[config.mk]
export PLATFORM = asap7
export DESIGN_NAME = load_store_unit
export DESIGN_NICKNAME = d
export VERILOG_FILES = /design/src/rtl/load_store_unit.sv
export SDC_FILE = /design/constraint.sdc
export NUM_CORES = 1
export LEC_CHECK = 0
export ABC_AREA = 1
export ABC_CLOCK_PERIOD_IN_PS = 630
export BUFFER_PORTS_ARGS = -buffer_cell BUFx2_ASAP7_75t_R
export CAP_MARGIN = 0
export CORE_MARGIN = 2
export CORE_UTILIZATION = 60
export CORNER = TC
export CTS_BUF_LIST = BUFx16f_ASAP7_75t_R
export DETAILED_ROUTE_END_ITERATION = 10
export GPL_TIMING_DRIVEN = 0
export PLACE_DENSITY = 0.85
export SYNTH_ARGS = -nofsm -noshare
export SYNTH_HDL_FRONTEND = slang
export SYNTH_SLANG_ARGS = --single-unit
export TNS_END_PERCENT = 10
[constraint.sdc]
# times in ps, capacitances in fF
create_clock -name clk -period 630 [get_ports clk]
set_clock_uncertainty 15 [all_clocks]
set_input_delay 31.5 -clock clk [delete_from_list [all_inputs] [get_ports clk]]
set_output_delay 31.5 -clock clk [all_outputs]
set_load 5 [all_outputs]
[src/rtl/load_store_unit.sv]
// load_store_unit: RV32I data-memory initiator with sub-word load extension and read-modify-write stores
//
// Ports:
//   clk, reset            clock and synchronous active-high reset
//   req_valid/req_ready   request handshake; one request in flight at a time
//   req_is_store          1 = store, 0 = load
//   req_funct3            RV32I width/sign code (B, H, W, BU, HU)
//   req_addr, req_wdata   byte address and store data
//   resp_valid            one-cycle completion pulse
//   resp_rdata            extended load result (0 for stores and errors)
//   resp_error            misaligned, illegal funct3 or out-of-bounds
//   mem_*                 word-indexed memory port; read is combinational, write is whole-word
//
// Build option: define LSU_BOUNDS_CHECK_EN to flag word indices >= MEM_WORDS as errors.
module load_store_unit #(
  parameter int unsigned MEM_WORDS = 32
) (
  input  logic        clk,
  input  logic        reset,
  input  logic        req_valid,
  output logic        req_ready,
  input  logic        req_is_store,
  input  logic [2:0]  req_funct3,
  input  logic [31:0] req_addr,
  input  logic [31:0] req_wdata,
  output logic        resp_valid,
  output logic [31:0] resp_rdata,
  output logic        resp_error,
  output logic        mem_write_enable,
  output logic [31:0] mem_addr,
  output logic [31:0] mem_write_data,
  input  logic [31:0] mem_read_data
);
`ifdef LSU_BOUNDS_CHECK_EN
  localparam bit BOUNDS_EN = 1'b1;
`else
  localparam bit BOUNDS_EN = 1'b0;
`endif
  typedef enum logic [2:0] {IDLE, LOAD, MERGE, WRITE, RESP} state_t;
  state_t state, state_d;
  logic [31:0] addr_q, merged_q, rdata_q, ld_val, merged_d;
  logic [15:0] wdata_q, rhalf;
  logic [7:0]  rbyte;
  logic [4:0]  sh;
  logic [2:0]  f3_q;
  logic        err_q, req_err, bad_f3, misalign, oob;
  assign bad_f3   = req_funct3 inside {3'b011, 3'b110, 3'b111} || (req_is_store && req_funct3[2]);
  assign misalign = (req_funct3[1:0] == 2'b01 && req_addr[0]) || (req_funct3 == 3'b010 && req_addr[1:0] != 2'b00);
  assign oob      = BOUNDS_EN && ({2'b00, req_addr[31:2]} >= MEM_WORDS);
  assign req_err  = bad_f3 || misalign || oob;
  assign sh    = {addr_q[1:0], 3'b000};
  assign rbyte = 8'(mem_read_data >> sh);
  assign rhalf = addr_q[1] ? mem_read_data[31:16] : mem_read_data[15:0];
  // funct3[2] selects zero extension; funct3[1] marks a full word
  assign ld_val = f3_q[1] ? mem_read_data :
                  f3_q[0] ? {{16{~f3_q[2] & rhalf[15]}}, rhalf} :
                            {{24{~f3_q[2] & rbyte[7]}}, rbyte};
  assign merged_d = f3_q[0] ?
    (mem_read_data & ~(32'h0000_FFFF << {addr_q[1], 4'b0000})) | ({16'h0, wdata_q} << {addr_q[1], 4'b0000}) :
    (mem_read_data & ~(32'h0000_00FF << sh)) | ({24'h0, wdata_q[7:0]} << sh);
  always_comb begin
    state_d          = state;
    req_ready        = state == IDLE;
    resp_valid       = state == RESP;
    resp_rdata       = state == RESP ? rdata_q : 32'h0;
    resp_error       = state == RESP && err_q;
    mem_addr         = state inside {LOAD, MERGE, WRITE} ? {2'b00, addr_q[31:2]} : 32'h0;
    mem_write_data   = state == WRITE ? merged_q : 32'h0;
    mem_write_enable = state == WRITE && !reset;
    case (state)
      IDLE:    if (req_valid) state_d = req_err ? RESP : !req_is_store ? LOAD : req_funct3 == 3'b010 ? WRITE : MERGE;
      LOAD:    state_d = RESP;
      MERGE:   state_d = WRITE;
      WRITE:   state_d = RESP;
      default: state_d = IDLE;
    endcase
  end
  always_ff @(posedge clk) begin
    if (reset) begin
      state    <= IDLE;
      addr_q   <= '0;
      f3_q     <= '0;
      wdata_q  <= '0;
      merged_q <= '0;
      rdata_q  <= '0;
      err_q    <= 1'b0;
    end else begin
      state <= state_d;
      if (state == IDLE && req_valid) begin
        addr_q   <= req_addr;
        f3_q     <= req_funct3;
        wdata_q  <= req_wdata[15:0];
        merged_q <= req_wdata;
        rdata_q  <= '0;
        err_q    <= req_err;
      end
      if (state == LOAD) rdata_q <= ld_val;
      if (state == MERGE) merged_q <= merged_d;
    end
  end
endmodule

==> summary.md <==
| Metric | Value |
|---|---|
| CTS root buffer | BUFx16f |
| Placed wire-length estimate after detailed placement | 2565 um |
| Die span in x | 17.91 um |
| Mean post-synth cell area | 0.1149 um^2 |
| Core Box Area | 186.6 um^2 |
| Nets | 1403 |
| Fin crit period | 359.6 ps |
| Yosys cell types | 27 |
| Fraction of post-synthesis cell area in the top cell type by area | 29.88% |
| Fraction of the cycle the final worst path needs | 57.09% |
| Slew margin rel. | 73.15% |
| Length in cells of the worst reg-to-reg path | 7 |
| Final number of hold-violating endpoints | 0 |
| Initial cell density of the core | 62.23% |
| First-pass GRT wire length | 4984 um |
| Global route overflow | 0 |
| Detail-routed via count per cell | 7.181 |
| Height of the die | 17.91 um |
| Max Clk Rate | 2781 MHz |
| Clk slew on worst S/H paths | 10 ps |
| Row count | 50 |
| Outcome | finished clean |
| Post-synthesis register bit count | 119 |
| Worst Tran Pin Value | 85.92 ps |
| Total clock sinks | 119 |
| Leakage power | 135.3 nW |
| Clock latency on the worst-skew pair | 59 ps |
| Setup repair bufs after CTS | 0 |
| Kind of end point of the critical path | output pin |
| Post-route DRC violation count | 0 |
| Global placement routability congestion | 0.6017 |
| Inserted Clock Buffers | 17 |
| Number of antenna cells inserted | 0 |
| Sequential element share of the synthesized area | 29.88% |
| Final sum of negative setup slack | 0 ps |
| Most frequent standard cell in the layout excluding fill and tap cells | BUFx2 |
| Data required, critical path | 584 ps |
| Port Buffers | 198 |
| GRT Total Usage | 12.19% |
| Type of origin of the critical path | flop |
| I/O pin count | 203 |
| Setup repair after global routing missed its margin | false |
| Kind of critical path | reg -> out |
| Vias in the first global route | 9353 |
| Depth of the worst hold-timing path | 4 |
| Cell type with the largest total area after synthesis | DFFHQNx1 |
| Final number of setup-violating endpoints | 0 |
| Non-filler cells in the finished layout | 1411 |
| Number of max-cap violations | 0 |
| TritonCTS clock tree | built |
| Remaining antenna violation count after routing | 0 |
| Power per cell area | 5474 nW/um^2 |
| Overall power after layout | 0.0007963 W |
| Worst hold path class | in -> reg |
| Leading cell types in the layout, fill and taps excluded | 331 x BUFx2, 152 x NAND2x1, 119 x DFFHQNx1, 104 x NOR2x1, 94 x AOI21x1 |
| CP Max Fanout | 10 |
| Per-cell routed wire length | 2.329 um |
| Yosys synthesis warning count | 1 |
| Number of pins with negative max-slew slack in the final report | 0 |
| Share of cells above drive strength 1 | 41.50% |
| Pre-Repair DR Iteration Count | 4 |
| Maximum number of pins on one net before global-route repair | 17 |
| Maximum clock path buffer count | 2 |
| Cell area after technology mapping | 116.1 um^2 |
| Total length of routed wires | 3286 um |
| Area enclosed by the die boundary | 320.8 um^2 |
| Worst IR drop on VDD | 2.374 mV |
| H-tree levels | 4 |
| Number of design-rule violations left by the first detailed-router iteration | 258 |
| Top cells by area in the synthesized netlist | DFFHQNx1 30%, NAND2x1 11%, AOI21x1 9.4% |
| # placed instances | 1310 |
| Area overhead of the layout relative to synthesis | 25.27% |
| Layout filler cell count | 978 |
| Arrival time reported for the critical path endpoint | 313 ps |
| Routed vias | 10130 |
| Synth Instances | 1011 |
[metal layers]
| layer | wire length (um) | global-route usage, % |
|---|---|---|
| M7 | 0 | 0 |
| M6 | 0 | 0 |
| M5 | 145 | 3.775 |
| M4 | 533 | 6.415 |
| M3 | 1527 | 24.10 |
| M2 | 1079 | 25.20 |
[critical path: stages (launching register included)]
cell and delay (ps):
DFFHQNx1 62, INVx1 19, OR3x1 30, BUFx2 32, BUFx2 49, NOR2x1 19
BUFx2 33
[final timing paths]
check	start	endpoint	slack [ps]
setup / recovery	state[2]	mem_write_data[1]	270
hold / removal	req_wdata[24]	merged_q[24]	2
setup reg to reg	state[1]	merged_q[25]	329
hold reg to reg	merged_q[26]	merged_q[26]	54
[cell families (layout without fill, tap and decap cells)]
family | count (synthesis) | in the layout | synth area share [%]
compound gates | 370 | 370 | 34.36
simple gates | 348 | 348 | 26.40
buf+inv | 173 | 472 | 9.316
flops | 119 | 119 | 29.88
other cells | 1 | 2 | 0.03766
[metrics by stage]
| stage | area, um^2 | hold WS [ps] | setup slack, ps | utilization, % |
|---|---|---|---|---|
| 6_report | 145.5 | 1.834 | 270.4 | 77.95 |
| 4_1_cts | 145.5 | 0.005995 | 266.1 | 77.95 |
| 5_1_grt | 145.5 | 0.5256 | 257.6 | 77.95 |
| 2_1_floorplan | 116.2 | 25.42 | 359.3 | - |
| 3_5_place_dp | 133.5 | 44.49 | 329.6 | 71.55 |
| 3_3_place_gp | 133.5 | 44.20 | 334.4 | 71.55 |
[registers in the layout, indices dropped and copies added (netlist names)]
name	flops
f3_q	3
err_q	1
rdata_q	32
wdata_q	16
state	3
merged_q	32
addr_q	32
[Yosys cell counts]
| cell | number |
|---|---|
| BUFx5 | 1 |
| NAND2x1 | 152 |
| OAI22x1 | 2 |
| NOR2x2 | 1 |
| INVx2 | 1 |
| OA21x2 | 76 |
| AO22x1 | 3 |
| NOR2x1 | 104 |
| NAND2x2 | 1 |
| INVx3 | 4 |
| BUFx4f | 3 |
| AND2x2 | 50 |
| AO21x1 | 89 |
| OA211x2 | 30 |
| BUFx6f | 4 |
| OR3x1 | 21 |
| INVx1 | 84 |
| AOI221x1 | 4 |
| BUFx3 | 14 |
| TIELOx1 | 1 |
| NAND3x1 | 1 |
| OR4x1 | 2 |
| BUFx2 | 62 |
| AND3x1 | 16 |
| OAI21x1 | 72 |
| AOI21x1 | 94 |
| DFFHQNx1 | 119 |
[what timing repair did]
| item | CTS | global route |
|---|---|---|
| hold endpoints to repair | 64 | 0 |
| resized for setup | 0 | 0 |
| hold buffers | 71 | 0 |
[cell type report]
cell class / instances / area (um^2) / share of cell area (%)
Multi-Input combinational cell: 718 / 70.57 / 48.51
Sequential cell: 119 / 34.70 / 23.85
Timing Repair Buffer: 269 / 19.61 / 13.48
Buffer: 84 / 6.794 / 4.670
Clock buffer: 19 / 6.094 / 4.189
Inverter: 89 / 4.024 / 2.766
Tap cell: 100 / 2.916 / 2.004
Clock inverter: 11 / 0.6853 / 0.4710
Tie cell: 2 / 0.08748 / 0.06013
[power breakdown]
group / switching, W / internal, W
combinational: 0.000123 / 0.0000862
clock: 0.000109 / 0.000210
sequential: 0.0000147 / 0.000253
Note: power is estimated with default switching activity, not from simulation.
